===== src/rtl/clock_display_scanner.sv =====
// Samples H/M/S once per frame, converts each field to BCD by double-dabble and
// scans six 7-segment digits (HH.MM.SS) with colon dots and setting-mode blink.
module clock_display_scanner #(
  parameter int SCAN_DIV  = 10,
  parameter int BLINK_DIV = 5000
) (
  input  logic        clk_10000Hz,
  input  logic        rst_n,
  input  logic [13:0] hours_in,
  input  logic [13:0] minutes_in,
  input  logic [13:0] seconds_in,
  input  logic        blink_enable,
  input  logic        blink_sel,
  output logic [7:0]  seg,
  output logic [5:0]  digit_sel,
  output logic        busy
);

  localparam int DW = (SCAN_DIV  > 1) ? $clog2(SCAN_DIV)  : 1;
  localparam int BW = (BLINK_DIV > 1) ? $clog2(BLINK_DIV) : 1;

  typedef enum logic [1:0] {IDLE, CONV_H, CONV_M, CONV_S} state_t;

  logic              started_q;
  logic [DW-1:0]     div_cnt_q, div_cnt_d;
  logic [2:0]        digit_idx_q, digit_idx_d;
  logic [BW-1:0]     blink_cnt_q, blink_cnt_d;
  logic              blink_phase_q, blink_phase_d;
  logic [5:0][3:0]   shown_q, shown_d;
  logic [5:0][3:0]   pend_q;
  state_t            state_q;
  logic [2:0]        bit_cnt_q;
  logic [14:0]       sh_q, sh_step;
  logic [6:0]        min_q, sec_q;
  logic [7:0]        hbcd_q, mbcd_q;
  logic [7:0]        seg_d;
  logic              frame_start, div_wrap, blink_wrap, blank;
  logic [3:0]        cur_digit;
  logic [6:0]        code;

  function automatic logic [6:0] sat99(input logic [13:0] v);
    return (v > 14'd99) ? 7'd99 : v[6:0];
  endfunction

  // One double-dabble step on {tens, units, binary}: adjust nibbles, then shift.
  function automatic logic [14:0] dd_step(input logic [14:0] v);
    logic [14:0] t;
    t = v;
    if (t[10:7]  >= 4'd5) t[10:7]  = t[10:7]  + 4'd3;
    if (t[14:11] >= 4'd5) t[14:11] = t[14:11] + 4'd3;
    return {t[13:0], 1'b0};
  endfunction

  // The first edge out of reset is treated as a frame start.
  always_comb begin
    div_wrap      = (div_cnt_q == DW'(SCAN_DIV - 1));
    frame_start   = !started_q || (div_wrap && digit_idx_q == 3'd5);
    div_cnt_d     = (frame_start || div_wrap) ? '0 : div_cnt_q + 1'b1;
    digit_idx_d   = frame_start ? 3'd0 : (div_wrap ? digit_idx_q + 3'd1 : digit_idx_q);
    blink_wrap    = (blink_cnt_q == BW'(BLINK_DIV - 1));
    blink_cnt_d   = blink_wrap ? '0 : blink_cnt_q + 1'b1;
    blink_phase_d = blink_phase_q ^ blink_wrap;
    shown_d       = frame_start ? pend_q : shown_q;
    sh_step       = dd_step(sh_q);
  end

  always_comb begin
    cur_digit = shown_d[digit_idx_d];
    code      = 7'h00;
    case (cur_digit)
      4'd0: code = 7'h3F;
      4'd1: code = 7'h06;
      4'd2: code = 7'h5B;
      4'd3: code = 7'h4F;
      4'd4: code = 7'h66;
      4'd5: code = 7'h6D;
      4'd6: code = 7'h7D;
      4'd7: code = 7'h07;
      4'd8: code = 7'h7F;
      4'd9: code = 7'h6F;
      default: code = 7'h00;
    endcase
    blank = blink_enable && blink_phase_d && (digit_idx_d[2:1] == {1'b0, blink_sel});
    seg_d = blank ? 8'h00 : {(digit_idx_d == 3'd1 || digit_idx_d == 3'd3), code};
  end

  always_ff @(posedge clk_10000Hz or negedge rst_n) begin
    if (!rst_n) begin
      started_q     <= 1'b0;
      div_cnt_q     <= '0;
      digit_idx_q   <= 3'd0;
      blink_cnt_q   <= '0;
      blink_phase_q <= 1'b0;
      shown_q       <= '0;
      seg           <= 8'h00;
      digit_sel     <= 6'b0;
    end else begin
      started_q     <= 1'b1;
      div_cnt_q     <= div_cnt_d;
      digit_idx_q   <= digit_idx_d;
      blink_cnt_q   <= blink_cnt_d;
      blink_phase_q <= blink_phase_d;
      shown_q       <= shown_d;
      seg           <= seg_d;
      digit_sel     <= 6'b1 << digit_idx_d;
    end
  end

  // Three back-to-back 7-shift conversions; pending digits commit all at once.
  always_ff @(posedge clk_10000Hz or negedge rst_n) begin
    if (!rst_n) begin
      state_q   <= IDLE;
      bit_cnt_q <= 3'd0;
      sh_q      <= '0;
      min_q     <= '0;
      sec_q     <= '0;
      hbcd_q    <= '0;
      mbcd_q    <= '0;
      pend_q    <= '0;
      busy      <= 1'b0;
    end else if (frame_start) begin
      state_q   <= CONV_H;
      bit_cnt_q <= 3'd0;
      sh_q      <= {8'h00, sat99(hours_in)};
      min_q     <= sat99(minutes_in);
      sec_q     <= sat99(seconds_in);
      busy      <= 1'b1;
    end else if (state_q != IDLE) begin
      sh_q      <= sh_step;
      bit_cnt_q <= bit_cnt_q + 3'd1;
      if (bit_cnt_q == 3'd6) begin
        bit_cnt_q <= 3'd0;
        case (state_q)
          CONV_H: begin
            hbcd_q  <= sh_step[14:7];
            sh_q    <= {8'h00, min_q};
            state_q <= CONV_M;
          end
          CONV_M: begin
            mbcd_q  <= sh_step[14:7];
            sh_q    <= {8'h00, sec_q};
            state_q <= CONV_S;
          end
          default: begin
            pend_q[0] <= hbcd_q[7:4];
            pend_q[1] <= hbcd_q[3:0];
            pend_q[2] <= mbcd_q[7:4];
            pend_q[3] <= mbcd_q[3:0];
            pend_q[4] <= sh_step[14:11];
            pend_q[5] <= sh_step[10:7];
            busy      <= 1'b0;
            state_q   <= IDLE;
          end
        endcase
      end
    end
  end

endmodule


===== config.mk =====
export PLATFORM = asap7
export DESIGN_NAME = clock_display_scanner
export DESIGN_NICKNAME = d
export VERILOG_FILES = /design/src/rtl/clock_display_scanner.sv
export SDC_FILE = /design/constraint.sdc
export NUM_CORES = 1
export LEC_CHECK = 0
export ABC_AREA = 1
export BUFFER_PORTS_ARGS = -buffer_cell BUFx2_ASAP7_75t_R
export CORE_ASPECT_RATIO = 0.6
export CORE_MARGIN = 1.2
export CORE_UTILIZATION = 55
export CORNER = WC
export DETAILED_ROUTE_END_ITERATION = 10
export GPL_ROUTABILITY_DRIVEN = 0
export PLACE_DENSITY = 0.75
export SETUP_SLACK_MARGIN = 40.0
export SYNTH_ARGS = -nofsm -noshare
export SYNTH_HDL_FRONTEND = slang
export SYNTH_SLANG_ARGS = --single-unit

===== constraint.sdc =====
# times in ps, capacitances in fF
create_clock -name clk_10000Hz -period 700 [get_ports clk_10000Hz]
set_input_delay 210 -clock clk_10000Hz [delete_from_list [all_inputs] [get_ports clk_10000Hz]]
set_output_delay 210 -clock clk_10000Hz [all_outputs]
set_load 1 [all_outputs]

## Yosys cells after proc, flatten, opt, wreduce, memory -nomap -nowiden

Memories as Yosys holds them, arrays and structs flattened.
Index checks and enable logic that the tools add are counted.

| cells by class | value |
|---|---|
| $add $sub $neg | 6 |
| order comparisons | 6 |
| eq/ne operators | 10 |
| shift operators | 1 |
| multiplexer cells | 28 |
| bitwise logic cells | 3 |
| reduce and logical (&&, ||, !) cells | 16 |

Operators by type and width:

| operator | number |
|---|---|
| two-way mux 15 bit | 3 |
| > comparator 14 x 7 -> 1 bit, second input constant | 3 |
| case mux 15 bit (2 select lines) | 1 |
| two-way mux 24 bit | 1 |
| two-way mux 7 bit | 3 |
| two-way mux 3 bit | 6 |
| adder 13 x 1 -> 13 bit, second input constant | 1 |
| equality test 13 bit, second input constant | 1 |
| two-way mux 13 bit | 1 |
| binary-select mux 4 bit (select 3 bit) | 1 |
| two-way mux 4 bit | 3 |
| AND reduction 4 bit | 3 |
| greater-or-equal comparator 4 x 3 -> 1 bit, second input constant | 2 |
| two-way mux 8 bit | 1 |
| adder 3 x 1 -> 3 bit, second input constant | 2 |
| equality test 3 bit, second input constant | 2 |
| two-way mux 2 bit | 3 |
| nonzero test 2 bit | 3 |
| << shifter 1 x 3 -> 6 bit, first input constant | 1 |
| adder 4 x 1 -> 4 bit, second input constant | 1 |
| adder 4 x 2 -> 4 bit, second input constant | 1 |
| equality test 4 bit, second input constant | 1 |
| < comparator 3 x 4 -> 1 bit, second input constant | 1 |
| two-way mux 1 bit | 4 |
| other kinds (16) | 21 |

| word-level totals | value |
|---|---|
| register bits | 135 |
| ROM bits | 112 |
| bits of input ports | 46 |
| output and inout port bits | 15 |
| logic and storage cells | 98 |
| memories | 1 |

Memory list:

| name | words | width | read ports | clocked after Yosys merged registers in | wr ports | line | RTL |
|---|---|---|---|---|---|---|---|
| (no name shown) | 16 | 7 | 1 | 0 | 0 | 70 | `case (cur_digit)` |

## Depth between registers and ports, before layout

Gate-level depths: netlist of the first run.
An unclocked memory read counts as a cell.

| logic depth | value |
|---|---|
| depth in word-level cells | 8 |
| depth in mapped cells | 15 |
| mapped depth without buffers | 13 |

## Least setup slack after synthesis of the first run

Ideal clock, no wire load.

| path | value |
|---|---|
| path type | register -> register |
| start point | reg div_cnt_q[2] |
| end point | reg seg[5] |
| setup time | 37.2 ps |
| arrival | 524.3 ps |
| required time | 662.8 ps |
| slack | 138.6 ps |
| cell stages (with the launch flop) | 13 |
| path buffers | 1 |
| clock period less this slack | 561.4 ps |
| cell sequence | DFFASRHQNx1 NAND2x1 OAI21x1 NAND2x2 OAI21x1 INVx5 BUFx12f AOI21x1 NAND2x1 OAI21x1 AOI21x1 NOR2x1 NOR2x1 |

| between the ends | value |
|---|---|
| cells in the longest elaborated chain, start to end | 8 |
| elaborated cells between the ends (all ways) | 12 |
| classes of those cells | 2 x eq/ne; 6 x mux; 3 x reduce/logical; 1 x memory |

RTL lines:

| element | line | RTL |
|---|---|---|
| start, declared | 25 | `logic [DW-1:0] div_cnt_q, div_cnt_d;` |
| start signal, assigned | 99 | `div_cnt_q <= div_cnt_d;` |
| equality test 4 bit (*) | 56 | `div_wrap = (div_cnt_q == DW'(SCAN_DIV - 1));` |
| logical AND 1 bit | 57 | `frame_start = !started_q \|\| (div_wrap && digit_idx_q == 3'd5);` |
| logical OR 1 bit | 57 |  |
| two-way mux 3 bit (*) | 59 | `digit_idx_d = frame_start ? 3'd0 : (div_wrap ? digit_idx_q + 3'd1 : digit_idx_q);` |
| named net digit_idx_d[1] | 26 | `logic [2:0] digit_idx_q, digit_idx_d;` |
| binary-select mux 4 bit (select 3 bit) | 68 | `cur_digit = shown_d[digit_idx_d];` |
| two-way mux 4 bit (not written as such) | 68 |  |
| memory read (16 x 7 bit) | -- |  |
| two-way mux 8 bit (*) | 84 | `seg_d = blank ? 8'h00 : {(digit_idx_d == 3'd1 \|\| digit_idx_d == 3'd3), code};` |
| named net seg_d[5] | 36 | `logic [7:0] seg_d;` |
| end signal, assigned | 104 | `seg <= seg_d;` |
| end, declared | 14 | `output logic [7:0] seg,` |

Mark *: on every way through the listed nets, which the timed path passes. The rest lies on a longest branch. The select of a mux whose other input is x is not followed.
A chain may end at the register's enable or synchronous reset.

## Worst setup path after layout of the first run

| path | value |
|---|---|
| start point | reg div_cnt_q[0] |
| end point | reg seg[3] |

| between the ends | value |
|---|---|
| cells in the longest elaborated chain, start to end | 8 |
| elaborated cells between the ends (all ways) | 12 |
| classes of those cells | 2 x eq/ne; 6 x mux; 3 x reduce/logical; 1 x memory |

RTL lines:

| element | line |
|---|---|
| equality test 4 bit (*) | 56 |
| logical AND 1 bit | 57 |
| logical OR 1 bit | 57 |
| two-way mux 24 bit / two-way mux 3 bit (equally long branches) | 63, 59 |
| binary-select mux 4 bit (select 3 bit) | 68 |
| two-way mux 4 bit (not written as such) | 68 |
| memory read (16 x 7 bit) | -- |
| two-way mux 8 bit (*) | 84 |
| named net seg_d[3] | 36 |

Marks and branches as above.

==> key figures, run 1 <==
Logic synthesis
  – Share of Yosys cell area claimed by the top area cell type: between 40% and 50%
  – Simple-gate portion of the synthesized area: between 20% and 30%
  – Post-synthesis instance area: around 120 um^2
  – Xor and xnor area share after synthesis: between 1 and 1.5%
  – Post-synthesis sequential area ratio: approximately 44%
  – Dominant combinational cell family by area after synthesis: simple AND/OR/NAND/NOR gates
  – Distinct cell type count after synthesis: 39
  – Adder-cell area share of the yosys netlist: 0%
  – Most area-consuming cells after synthesis: DFFASRHQNx1_ASAP7_75t_R 44%, AOI21x1_ASAP7_75t_R 6.7%, NOR2x1_ASAP7_75t_R 6.3%
  – Cell count after synthesis: 849
  – Yosys warnings: 1
  – Post-Synthesis Mean Instance Area: 0.136 um^2
  – Most frequent cell after synthesis: DFFASRHQNx1_ASAP7_75t_R
  – Post-synthesis register bit count: roughly 140
  – Async S/R FF share, synth: 100%
  – Complex-gate fraction of the synthesized area: 22.2%
  – Synth Flop Type: DFFASRHQNx1_ASAP7_75t_R
  – Cell taking the most area after synthesis: DFFASRHQNx1_ASAP7_75t_R
  – Top cells by instance count after synthesis: 135 x DFFASRHQNx1_ASAP7_75t_R, 134 x INVx1_ASAP7_75t_R, 84 x NOR2x1_ASAP7_75t_R, 75 x NAND2x1_ASAP7_75t_R, 67 x AOI21x1_ASAP7_75t_R

Power
  – Sequential share of power: between 30% and 40%
  – Power per standard cell area: ~4500 mW/mm^2
  – Leak pwr: 1350 nW
  – Maximum VDD drop: 2.04 mV
  – Internal: 0.374 mW
  – Net switching share of the total power: 36.1%
  – Net switching power: 0.212 mW
  – Clock Power Share: between 30% and 40%
  – Combinational power share: between 30% and 40%

Timing
  – Final number of setup-violating endpoints: 0
  – Highest clock rate: 1.59 GHz
  – Final min period: 629 ps
  – Unrepaired setup endpoints after global routing: no
  – Final period util: roughly nine tenths
  – Endpoints failing hold: 0
  – Max-slew violations: 0
  – Slew of the pin with the lowest slew margin: 237 ps
  – Final worst slack: between 70 and 80 ps
  – Final setup TNS: 0 ps
  – Worst setup skew after layout: 9.53 ps
  – Worst rel slew slack: between 20% and 30%

Routing
  – Post-DR vias/cell: ~7.0
  – Via count: around 7900
  – M3 WL: roughly 900 um
  – # DRC: 0
  – M4 layer wire length in the routed design: about 260 um
  – Total iterations of the first detailed-routing run: 4
  – Wire length per cell: 1.90 um
  – Detail Route Antenna Nets: 0
  – Wire length the detailed router placed on M2: roughly 890 um
  – Highest routed metal layer: M5
  – Final WL: about 2100 um
  – First DRT Iteration DRCs: between 200 and 300

Clock tree
  – Max clock buf depth: 2
  – H-Tree Depth: 4
  – CTS tree: built
  – Clock-pin slew reported for the worst setup and hold paths after clock tree synthesis: ~24 ps
  – Number of buffers inserted by hold repair at cts: 0
  – Worst-skew pair later-pin latency: roughly 130 ps
  – Clock root cell: BUFx4_ASAP7_75t_R
  – Number of setup buffers added after CTS: 0
  – Number of CTS-inserted buffers: 17
  – Clock sink count: 135
  – Gates resized, CTS repair: 0

Die
  – Count of standard-cell rows: 41
  – Core Region: 207 um^2
  – Die Width: roughly 21 um
  – Effective utilization at floorplan: about 56%
  – Area of the die: about 290 um^2
  – Count of pins on the block boundary: 61
  – Y dimension of the die: roughly 14 um

Placement
  – Post-detail-place hpwl: roughly 1600 um
  – Port buffer count: 60
  – Setup Slack @ Placement: slightly above 80 ps

Cells and area
  – Signed area change from the synthesized netlist to the final layout: 13.3%
  – # nets final: about 1100
  – Fill cell instance count of the final layout: approximately 1100
  – Area of the multi-input gates: approximately 54 um^2
  – Seq. cell area: slightly above 50 um^2
  – Proportion of layout cells with a drive suffix above 1: 17.5%
  – Diode insertion count for antenna repair: 0

Critical path
  – Worst-path fanout max: 22
  – Category of the critical setup timing path: reg2reg
  – Data arrival time of the critical path: between 700 and 800 ps
  – Crit end category: register
  – Kind of start point of the critical path: register
  – Required time reported for the critical path endpoint: 790 ps

GRT
  – Vias in the first global route: between 7000 and 8000
  – Total routing resource utilization after global routing: a little under a tenth
  – Pin count of the biggest net entering global routing: 75
  – Global-route wire length before repair: about 3500 um
  – Total overflow reported by the global router: 0

Hold path
  – Worst hold path type: reg2reg

Run status
  – Status: completed

Flow run
  – Max-cap violations: 0
critical path, stage by stage (launching register included):
cell                     delay, ps
DFFASRHQNx1_ASAP7_75t_R        126
NOR2x2_ASAP7_75t_R              45
AOI21x1_ASAP7_75t_R             31
BUFx3_ASAP7_75t_R               77
OAI21x1_ASAP7_75t_R             59
INVx1_ASAP7_75t_R               28
OAI21x1_ASAP7_75t_R             25
AOI21x1_ASAP7_75t_R             21
NAND2x1_ASAP7_75t_R             23
OAI21x1_ASAP7_75t_R             40
NOR2x2_ASAP7_75t_R              31
OAI21x1_ASAP7_75t_R             46
AOI21x1_ASAP7_75t_R             30
final timing paths:
kind	start	end	slack, ps	cells past startpoint
setup / recovery	div_cnt_q[0]	seg[3]	71	12
hold / removal	sh_q[5]	sh_q[5]	84	1
setup reg to reg	div_cnt_q[0]	seg[3]	71	12
hold reg to reg	sh_q[5]	sh_q[5]	84	1
max in group asynchronous	rst_n	blink_cnt_q[8]	406	2
min in group asynchronous	rst_n	sec_q[5]	125	1
registers in the layout, indices dropped and copies added (netlist names):
register,cells
bit_cnt_q,3
blink_cnt_q,13
blink_phase_q,1
busy,1
digit_idx_q,3
digit_sel,6
div_cnt_q,4
hbcd_q,8
mbcd_q,8
min_q,7
pend_q,24
sec_q,7
seg,8
sh_q,15
shown_q,24
started_q,1
state_q,2
cells by family after synthesis:
family                    after synthesis
buffers and inverters                 190
AOI/OAI and AO/OA                     235
xor gates and xnor gates               10
and+or+nand+nor                       278
other                                   1
DFF                                   135
power groups by stage:
stage          clock network, mW  logic, mW  registers (mW)
2_1_floorplan                  0      0.169           0.219
3_5_place_dp                   0      0.188           0.224
3_3_place_gp                   0      0.186           0.223
6_report                   0.177      0.189           0.221
4_1_cts                    0.179      0.188           0.221
5_1_grt                    0.186      0.200           0.223
cell type report:
class,instances,area share (%)
repair buffers,79,4.87
clock inverters,12,0.989
inverters,139,4.74
flip-flops and latches,135,39.0
well taps,82,1.82
clock buffers,20,3.03
tie cells,136,4.53
multi-input cells,523,41.0
routing by layer:
layer	global-route usage (%)	vias up
M7	0	-
M4	3.12	75
M5	2.33	0
M3	16.0	559
M1	-	2961
M6	0	0
M2	24.6	4274
per-stage QoR:
step	power, mW	instances	area [um^2]	util (%)	hold WS (ps)
CTS	0.588	1126	131	63.5	84.0
global placement	0.410	1094	126	60.9	82.7
finish	0.587	1126	131	63.5	84.0
global route	0.608	1126	131	63.5	86.6
floorplan	0.388	984	122	-	77.8
detailed placement	0.411	1094	126	60.9	84.1
cells in the final DEF (no fill, tap or decap), types with 4 or more instances in the layout:
master / synthesis / final
DFFASRHQNx1_ASAP7_75t_R: 135 / 135
OA21x2_ASAP7_75t_R: 19 / 19
OR3x1_ASAP7_75t_R: 19 / 19
NOR3x1_ASAP7_75t_R: 11 / 11
BUFx10_ASAP7_75t_R: 0 / 19
AND3x1_ASAP7_75t_R: 38 / 38
NAND2x2_ASAP7_75t_R: 4 / 4
NAND3x1_ASAP7_75t_R: 11 / 11
NOR2x1_ASAP7_75t_R: 84 / 84
AOI21x1_ASAP7_75t_R: 67 / 67
AO32x1_ASAP7_75t_R: 9 / 9
INVx1_ASAP7_75t_R: 134 / 134
OR2x2_ASAP7_75t_R: 4 / 4
NAND2x1_ASAP7_75t_R: 75 / 75
BUFx6f_ASAP7_75t_R: 5 / 5
OR4x1_ASAP7_75t_R: 5 / 5
BUFx2_ASAP7_75t_R: 32 / 66
INVx3_ASAP7_75t_R: 0 / 5
XOR2x2_ASAP7_75t_R: 8 / 8
AO21x1_ASAP7_75t_R: 63 / 63
AND2x2_ASAP7_75t_R: 21 / 21
TIEHIx1_ASAP7_75t_R: 1 / 136
OA211x2_ASAP7_75t_R: 5 / 5
BUFx5_ASAP7_75t_R: 1 / 5
OAI21x1_ASAP7_75t_R: 62 / 62
No activity file was read; power rests on OpenSTA's default activity.
==> run 2, diff against run 1 <==
--- a/config.mk
+++ b/config.mk
@@ -6,14 +6,14 @@
 export NUM_CORES = 1
 export LEC_CHECK = 0
 export ABC_AREA = 1
-export BUFFER_PORTS_ARGS = -buffer_cell BUFx2_ASAP7_75t_R
 export CORE_ASPECT_RATIO = 0.6
 export CORE_MARGIN = 1.2
 export CORE_UTILIZATION = 55
 export CORNER = WC
 export DETAILED_ROUTE_END_ITERATION = 10
+export DONT_BUFFER_PORTS = 1
 export GPL_ROUTABILITY_DRIVEN = 0
-export PLACE_DENSITY = 0.75
+export PLACE_DENSITY = 0.73
 export SETUP_SLACK_MARGIN = 40.0
 export SYNTH_ARGS = -nofsm -noshare
 export SYNTH_HDL_FRONTEND = slang
==> run 2 against run 1 <==
Cell count is 4.6% lower. Worst setup slack better by 3.7 ps. Critical path depth stayed put. Highest routed layer unchanged. Non-clock buffer count fell by 52. Sequential share of layout area is 0.96 points higher. Wire length decreased by 1.6%. Largest cell class unchanged. Utilization decreased by 1.5 points. Register-to-register slack better by 4 ps. Cell area decreased by 2.4%.
==> key figures, run 2 (synthesis gave the netlist of run 1 again) <==
GRT
  – Pin count of the biggest net entering global routing: between 100 and 150
  – Total overflow reported by the global router: 0
  – Total routing resource utilization after global routing: a little under a tenth
  – Vias in the first global route: 6825
  – Global-route wire length before repair: between 3000 and 4000 um

Critical path
  – Data arrival time of the critical path: 738 ps
  – Required time reported for the critical path endpoint: roughly 810 ps
  – Kind of start point of the critical path: register
  – Max incr delay on CP: approximately 120 ps
  – Category of the critical setup timing path: reg2reg
  – Cell-by-cell trace of the critical path: AND2x4 > AOI21x1 > BUFx3 > OAI21x1 > INVx1 > OAI21x1 > AOI21x1 > NAND2x1 > OAI21x1 > NOR2x2 > OAI21x1 > NOR2x1
  – Setup slack on the worst flop-to-flop path: between 70 and 80 ps
  – Slowest stage cell, crit path: DFFASRHQNx1_ASAP7_75t_R
  – Worst-path fanout max: 22
  – Most common cell on crit path: OAI21x1_ASAP7_75t_R
  – Family of cells with the greatest summed delay on the critical path: compound AO/OA/AOI/OAI gates
  – Buf/Inv on CP: 2
  – Crit end category: register

Die
  – Area of the die: between 200 and 300 um^2
  – Y dimension of the die: around 14 um
  – Core Region: about 210 um^2
  – Effective utilization at floorplan: about 56%
  – Count of standard-cell rows: just over 40
  – Count of pins on the block boundary: 61
  – Die Width: approximately 21 um

Flow run
  – Max-cap violations: 0

Power
  – Internal: 0.377 mW
  – Tot Pwr: 0.586 mW
  – Clock Power Share: between 30% and 40%
  – Leak pwr: ~1300 nW
  – Net switching share of the total power: between 30 and 40%
  – Power per standard cell area: about 4600 mW/mm^2
  – Combinational power share: a little under a third
  – Maximum VDD drop: between 2 and 2.5 mV
  – Net switching power: slightly above 0.2 mW
  – Sequential share of power: 37.8%

Hold path
  – Worst hold path type: in2async

Timing
  – Worst rel slew slack: between 40 and 50%
  – Hold WS: about 54 ps
  – Max-slew violations: 0
  – Endpoints failing hold: 0
  – Unrepaired setup endpoints after global routing: yes
  – Final number of setup-violating endpoints: 0
  – Worst setup skew after layout: 7.44 ps
  – Slew of the pin with the lowest slew margin: approximately 190 ps
  – Final period util: 89.3%
  – Highest clock rate: about 1.6 GHz
  – Final min period: around 630 ps
  – Final setup TNS: 0 ps

Routing
  – # DRC: 0
  – Final WL: 2100 um
  – Post-DR vias/cell: ~7.1
  – First DRT Iteration DRCs: between 150 and 200
  – Total iterations of the first detailed-routing run: 4
  – Via count: approximately 7600
  – Detail Route Antenna Nets: 0
  – Wire length per cell: 1.96 um

Cells and area
  – Count of placed standard cells in the final layout, fillers left out: between 1000 and 1500
  – Fraction of the core area covered by cells at the end of the flow: 61.9%
  – Area of the multi-input gates: ~54 um^2
  – Signed area change from the synthesized netlist to the final layout: 10.6%
  – Proportion of layout cells with a drive suffix above 1: around an eighth
  – Largest registers: pend_q (24), shown_q (24), sh_q (15)
  – Commonest non-fill, non-tap cell in the layout: TIEHIx1_ASAP7_75t_R
  – Seq. cell area: ~51 um^2
  – Fill cell instance count of the final layout: approximately 1100
  – # nets final: just over 1000
  – Most used cells in the layout excluding fill and tap cells: 136 x TIEHIx1_ASAP7_75t_R, 135 x DFFASRHQNx1_ASAP7_75t_R, 134 x INVx1_ASAP7_75t_R
  – Diode insertion count for antenna repair: 0

Run status
  – Status: completed

Clock tree
  – Clock root cell: BUFx4_ASAP7_75t_R
  – Number of CTS-inserted buffers: 17
  – CTS tree: built
  – Max clock buf depth: 2
  – H-Tree Depth: 4
  – Worst-skew pair later-pin latency: ~130 ps
  – Clock-pin slew reported for the worst setup and hold paths after clock tree synthesis: around 23 ps
  – Clock sink count: about 140

Placement
  – Post-detail-place hpwl: 1530 um
  – Port buffer count: 0
  – Total placed cells including tap cells: just over 1000
[run 2: changes by cell type in the layout (fill, tap and decap cells not counted), moves of 2 or more]
| cell | previous run | this run |
|---|---|---|
| BUFx2_ASAP7_75t_R | 66 | 15 |
| BUFx5_ASAP7_75t_R | 5 | 2 |
| INVx6_ASAP7_75t_R | 2 | 0 |
| INVx4_ASAP7_75t_R | 3 | 5 |
| BUFx3_ASAP7_75t_R | 3 | 5 |
| INVx3_ASAP7_75t_R | 5 | 2 |
[run 2: timing repair]
| item | 4_1_cts | 5_1_grt |
|---|---|---|
| pin swaps | 0 | 1 |
| setup buffers | 0 | 7 |
| resized for setup | 1 | 5 |
| hold endpoints to repair | 0 | 0 |
| hold buffers | 0 | 0 |
| setup endpoints to repair | 2 | 7 |
| gates cloned | 0 | 0 |
[run 2: final timing paths]
kind | cells after the start | startpoint | to
max | 12 | div_cnt_q[2] | seg[6]
min | 0 | rst_n | sec_q[6]
max reg2reg | 12 | div_cnt_q[2] | seg[6]
min reg2reg | 1 | sh_q[5] | sh_q[5]
max in group asynchronous | 0 | rst_n | pend_q[9]
min in group clk_10000Hz | 1 | sh_q[5] | sh_q[5]
[run 2: layout make-up]
cell class | count | area share, %
Sequential cell | 135 | 40.0
Tie cell | 136 | 4.64
Clock inverter | 10 | 1.24
Tap cell | 82 | 1.87
Inverter | 139 | 4.86
Multi-Input combinational cell | 523 | 42.1
Clock buffer | 22 | 3.40
Timing Repair Buffer | 27 | 1.95
[run 2: through the flow]
step | cell area (um^2) | worst slack [ps]
6_report | 128 | 74.7
2_1_floorplan | 122 | 139
3_5_place_dp | 121 | 46.7
4_1_cts | 127 | 44.3
3_3_place_gp | 121 | 59.9
5_1_grt | 128 | 39.3
[run 2: metal layers]
layer / global-route usage [%] / part of all wire [%] / wire length (um) / vias up
M7: 0 / 0 / 0 / -
M6: 0 / 0 / 0 / 0
M5: 2.33 / 3.4 / 71 / 0
M4: 2.55 / 11 / 221 / 74
M3: 15.8 / 44 / 918 / 504
M2: 24.5 / 42 / 893 / 4213
M1: - / - / - / 2857
[run 2: power by group through the flow]
stage | registers, mW | logic [mW] | clock network, mW
3_3_place_gp | 0.224 | 0.176 | 0
3_5_place_dp | 0.224 | 0.178 | 0
4_1_cts | 0.221 | 0.179 | 0.187
6_report | 0.221 | 0.180 | 0.185
2_1_floorplan | 0.219 | 0.169 | 0
5_1_grt | 0.224 | 0.190 | 0.193
==> run 3, diff against run 2 <==
--- a/config.mk
+++ b/config.mk
@@ -5,7 +5,7 @@
 export SDC_FILE = /design/constraint.sdc
 export NUM_CORES = 1
 export LEC_CHECK = 0
-export ABC_AREA = 1
+export ABC_AREA = 0
 export CORE_ASPECT_RATIO = 0.6
 export CORE_MARGIN = 1.2
 export CORE_UTILIZATION = 55
@@ -13,6 +13,7 @@
 export DETAILED_ROUTE_END_ITERATION = 10
 export DONT_BUFFER_PORTS = 1
 export GPL_ROUTABILITY_DRIVEN = 0
+export GPL_TIMING_DRIVEN = 0
 export PLACE_DENSITY = 0.73
 export SETUP_SLACK_MARGIN = 40.0
 export SYNTH_ARGS = -nofsm -noshare
==> run 3 against run 2 <==
Clock skew increased by 0.35 ps. Area after synthesis decreased by 13%. Via count decreased by 9.4%. Sequential power decreased by 39%. Critical path depth decreased by 2. Worst setup slack got worse by 14 ps. Largest cell class is now flip-flops and latches. Highest routed layer unchanged.
==> key figures, run 3 <==
Clock tree
  – CTS tree: built
  – Number of CTS-inserted buffers: 17
  – Max clock buf depth: 2
  – H-Tree Depth: 4
  – Number of setup buffers added after CTS: 0
  – Gates resized, CTS repair: 0
  – Number of buffers inserted by hold repair at cts: 0
  – Worst-skew pair later-pin latency: 125 ps
  – Clock-pin slew reported for the worst setup and hold paths after clock tree synthesis: 24 ps
  – Clock sink count: around 140
  – Clock root cell: BUFx4_ASAP7_75t_R

Die
  – Area of the die: between 200 and 300 um^2
  – Y dimension of the die: roughly 13 um
  – Count of pins on the block boundary: just over 60
  – Count of standard-cell rows: 38
  – Die Width: about 20 um
  – Core Region: ~180 um^2
  – Effective utilization at floorplan: roughly 57%

Routing
  – Post-DR vias/cell: around 7.8
  – Wire length per cell: about 2.3 um
  – M4 layer wire length in the routed design: 310 um
  – Wire length the detailed router placed on M2: about 800 um
  – Final WL: approximately 2100 um
  – First DRT Iteration DRCs: 267
  – Detail Route Antenna Nets: 0
  – M3 WL: 893 um
  – Via count: approximately 7000
  – Total iterations of the first detailed-routing run: 4
  – # DRC: 0

Power
  – Tot Pwr: 0.350 mW
  – Maximum VDD drop: approximately 1.3 mV
  – Leak pwr: ~1200 nW
  – Power per standard cell area: 3070 mW/mm^2

Critical path
  – Data arrival time of the critical path: 754 ps
  – Setup slack on the worst flop-to-flop path: 60 ps
  – Kind of start point of the critical path: register
  – Crit end category: register
  – Worst-path fanout max: 10
  – Endpoint of the most critical register-to-register path: seg[4]
  – Origin of the critical flop-to-flop path: div_cnt_q[2]
  – Cell depth of the worst flop-to-flop path: 10
  – Category of the critical setup timing path: reg2reg
  – Required time reported for the critical path endpoint: ~800 ps

Cells and area
  – Commonest non-fill, non-tap cell in the layout: TIEHIx1_ASAP7_75t_R
  – Fill cell instance count of the final layout: about 900
  – # nets final: 848
  – Fraction of the core area covered by cells at the end of the flow: a little under two thirds
  – Final instance area: 114 um^2
  – Signed area change from the synthesized netlist to the final layout: 13.2%
  – Largest registers: pend_q (24), shown_q (24), sh_q (15)
  – Diode insertion count for antenna repair: 0
  – Proportion of layout cells with a drive suffix above 1: approximately 30%
  – Most used cells in the layout excluding fill and tap cells: 136 x TIEHIx1_ASAP7_75t_R, 135 x DFFASRHQNx1_ASAP7_75t_R, 64 x INVx1_ASAP7_75t_R

Placement
  – Post-place instance area: between 100 and 150 um^2
  – Port buffer count: 0
  – Post-detail-place hpwl: 1530 um

Logic synthesis
  – Most frequent cell after synthesis: DFFASRHQNx1_ASAP7_75t_R
  – Synth Flop Type: DFFASRHQNx1_ASAP7_75t_R
  – Yosys warnings: 1
  – Cell count after synthesis: 646
  – Distinct cell type count after synthesis: 48
  – Cell taking the most area after synthesis: DFFASRHQNx1_ASAP7_75t_R
  – Async S/R FF share, synth: 100%
  – Post-synthesis sequential area ratio: roughly half
  – Share of Yosys cell area claimed by the top area cell type: between 50% and 60%
  – Post-synthesis register bit count: roughly 140
  – Post-Synthesis Mean Instance Area: between 0.15 and 0.2 um^2
  – Top cells by instance count after synthesis: 135 x DFFASRHQNx1_ASAP7_75t_R, 64 x INVx1_ASAP7_75t_R, 45 x AND2x2_ASAP7_75t_R, 43 x BUFx2_ASAP7_75t_R, 41 x OA21x2_ASAP7_75t_R
  – Post-synthesis instance area: between 100 and 150 um^2
  – Most area-consuming cells after synthesis: DFFASRHQNx1_ASAP7_75t_R 51%, AOI21x1_ASAP7_75t_R 4.6%, OA21x2_ASAP7_75t_R 4.2%

Timing
  – Endpoints failing hold: 0
  – Unrepaired setup endpoints after global routing: no
  – Final period util: about nine tenths
  – Slew of the pin with the lowest slew margin: between 150 and 200 ps
  – Highest clock rate: 1.56 GHz
  – Final min period: 640 ps
  – Final number of setup-violating endpoints: 0
  – Worst rel slew slack: about 51%
  – Final setup TNS: 0 ps
  – Max-slew violations: 0
  – Worst setup skew after layout: 7.79 ps

Hold path
  – Worst hold path type: in2async

GRT
  – Total routing resource utilization after global routing: around a tenth
  – Global-route wire length before repair: about 3200 um
  – Vias in the first global route: 6083
  – Pin count of the biggest net entering global routing: ~140
  – Total overflow reported by the global router: 0

Run status
  – Status: completed

Flow run
  – Max-cap violations: 0
[run 3: cell type report]
| cell class | instances | area (um^2) | area share [%] |
|---|---|---|---|
| well taps | 76 | 2.22 | 1.94 |
| repair buffers | 2 | 0.146 | 0.128 |
| plain buffers | 52 | 4.16 | 3.64 |
| clock inverters | 12 | 1.14 | 0.996 |
| clock buffers | 20 | 3.92 | 3.44 |
| flip-flops and latches | 135 | 51.2 | 44.8 |
| tie cells | 136 | 5.95 | 5.21 |
| multi-input cells | 391 | 42.4 | 37.2 |
| inverters | 67 | 3.00 | 2.63 |
[run 3: power breakdown]
| group | total [mW] | internal (mW) | switching [mW] |
|---|---|---|---|
| clock network | 0.175 | 0.0985 | 0.0768 |
| registers | 0.134 | 0.129 | 0.00512 |
| logic | 0.0405 | 0.0187 | 0.0210 |
| total | 0.350 | 0.246 | 0.103 |
[run 3: how the worst max path moves through the flow]
stage	start	endpoint	slack, ps	cells after the start
detailed placement	div_cnt_q[0]	hbcd_q[6]	69	10
CTS	div_cnt_q[0]	hbcd_q[6]	62	10
floorplan	div_cnt_q[0]	seg[3]	119	9
finish	div_cnt_q[2]	seg[4]	60	10
global placement	div_cnt_q[0]	hbcd_q[5]	73	10
global route	div_cnt_q[3]	pend_q[18]	44	9
[run 3: worst max-delay path, stage by stage (launching register included)]
cell	delay, ps
DFFASRHQNx1_ASAP7_75t_R	130
NAND2x1_ASAP7_75t_R	62
OA21x2_ASAP7_75t_R	58
NOR3x1_ASAP7_75t_R	33
BUFx6f_ASAP7_75t_R	40
OA33x2_ASAP7_75t_R	61
AO32x1_ASAP7_75t_R	62
OA21x2_ASAP7_75t_R	60
AND2x2_ASAP7_75t_R	41
OA211x2_ASAP7_75t_R	50
BUFx6f_ASAP7_75t_R	27
[run 3: cell families after synthesis]
kind of cell | after synthesis | synth area share [%]
AOI/OAI and AO/OA | 199 | 23.4
DFF | 135 | 50.8
other | 1 | 0.0434
xor gates and xnor gates | 11 | 1.76
adders and majority gates | 1 | 0.130
buffers and inverters | 119 | 7.10
and+or+nand+nor | 180 | 16.8
[run 3: routing by layer]
layer  GRT usage [%]  vias up  part of all wire [%]
M1                 -     2420                     -
M2              26.0     3825                    38
M3              17.3      627                    43
M4              4.23       57                    15
M5              2.55        0                   3.1
M6                 0        0                     0
M7                 0        -                     0
[run 3: per-stage QoR]
stage,hold WS [ps],instances,setup slack [ps]
global route,44.7,891,44.3
finish,54.0,891,60.3
floorplan,79.1,781,119
global placement,83.5,857,72.6
detailed placement,83.5,857,69.5
CTS,52.8,889,62.4
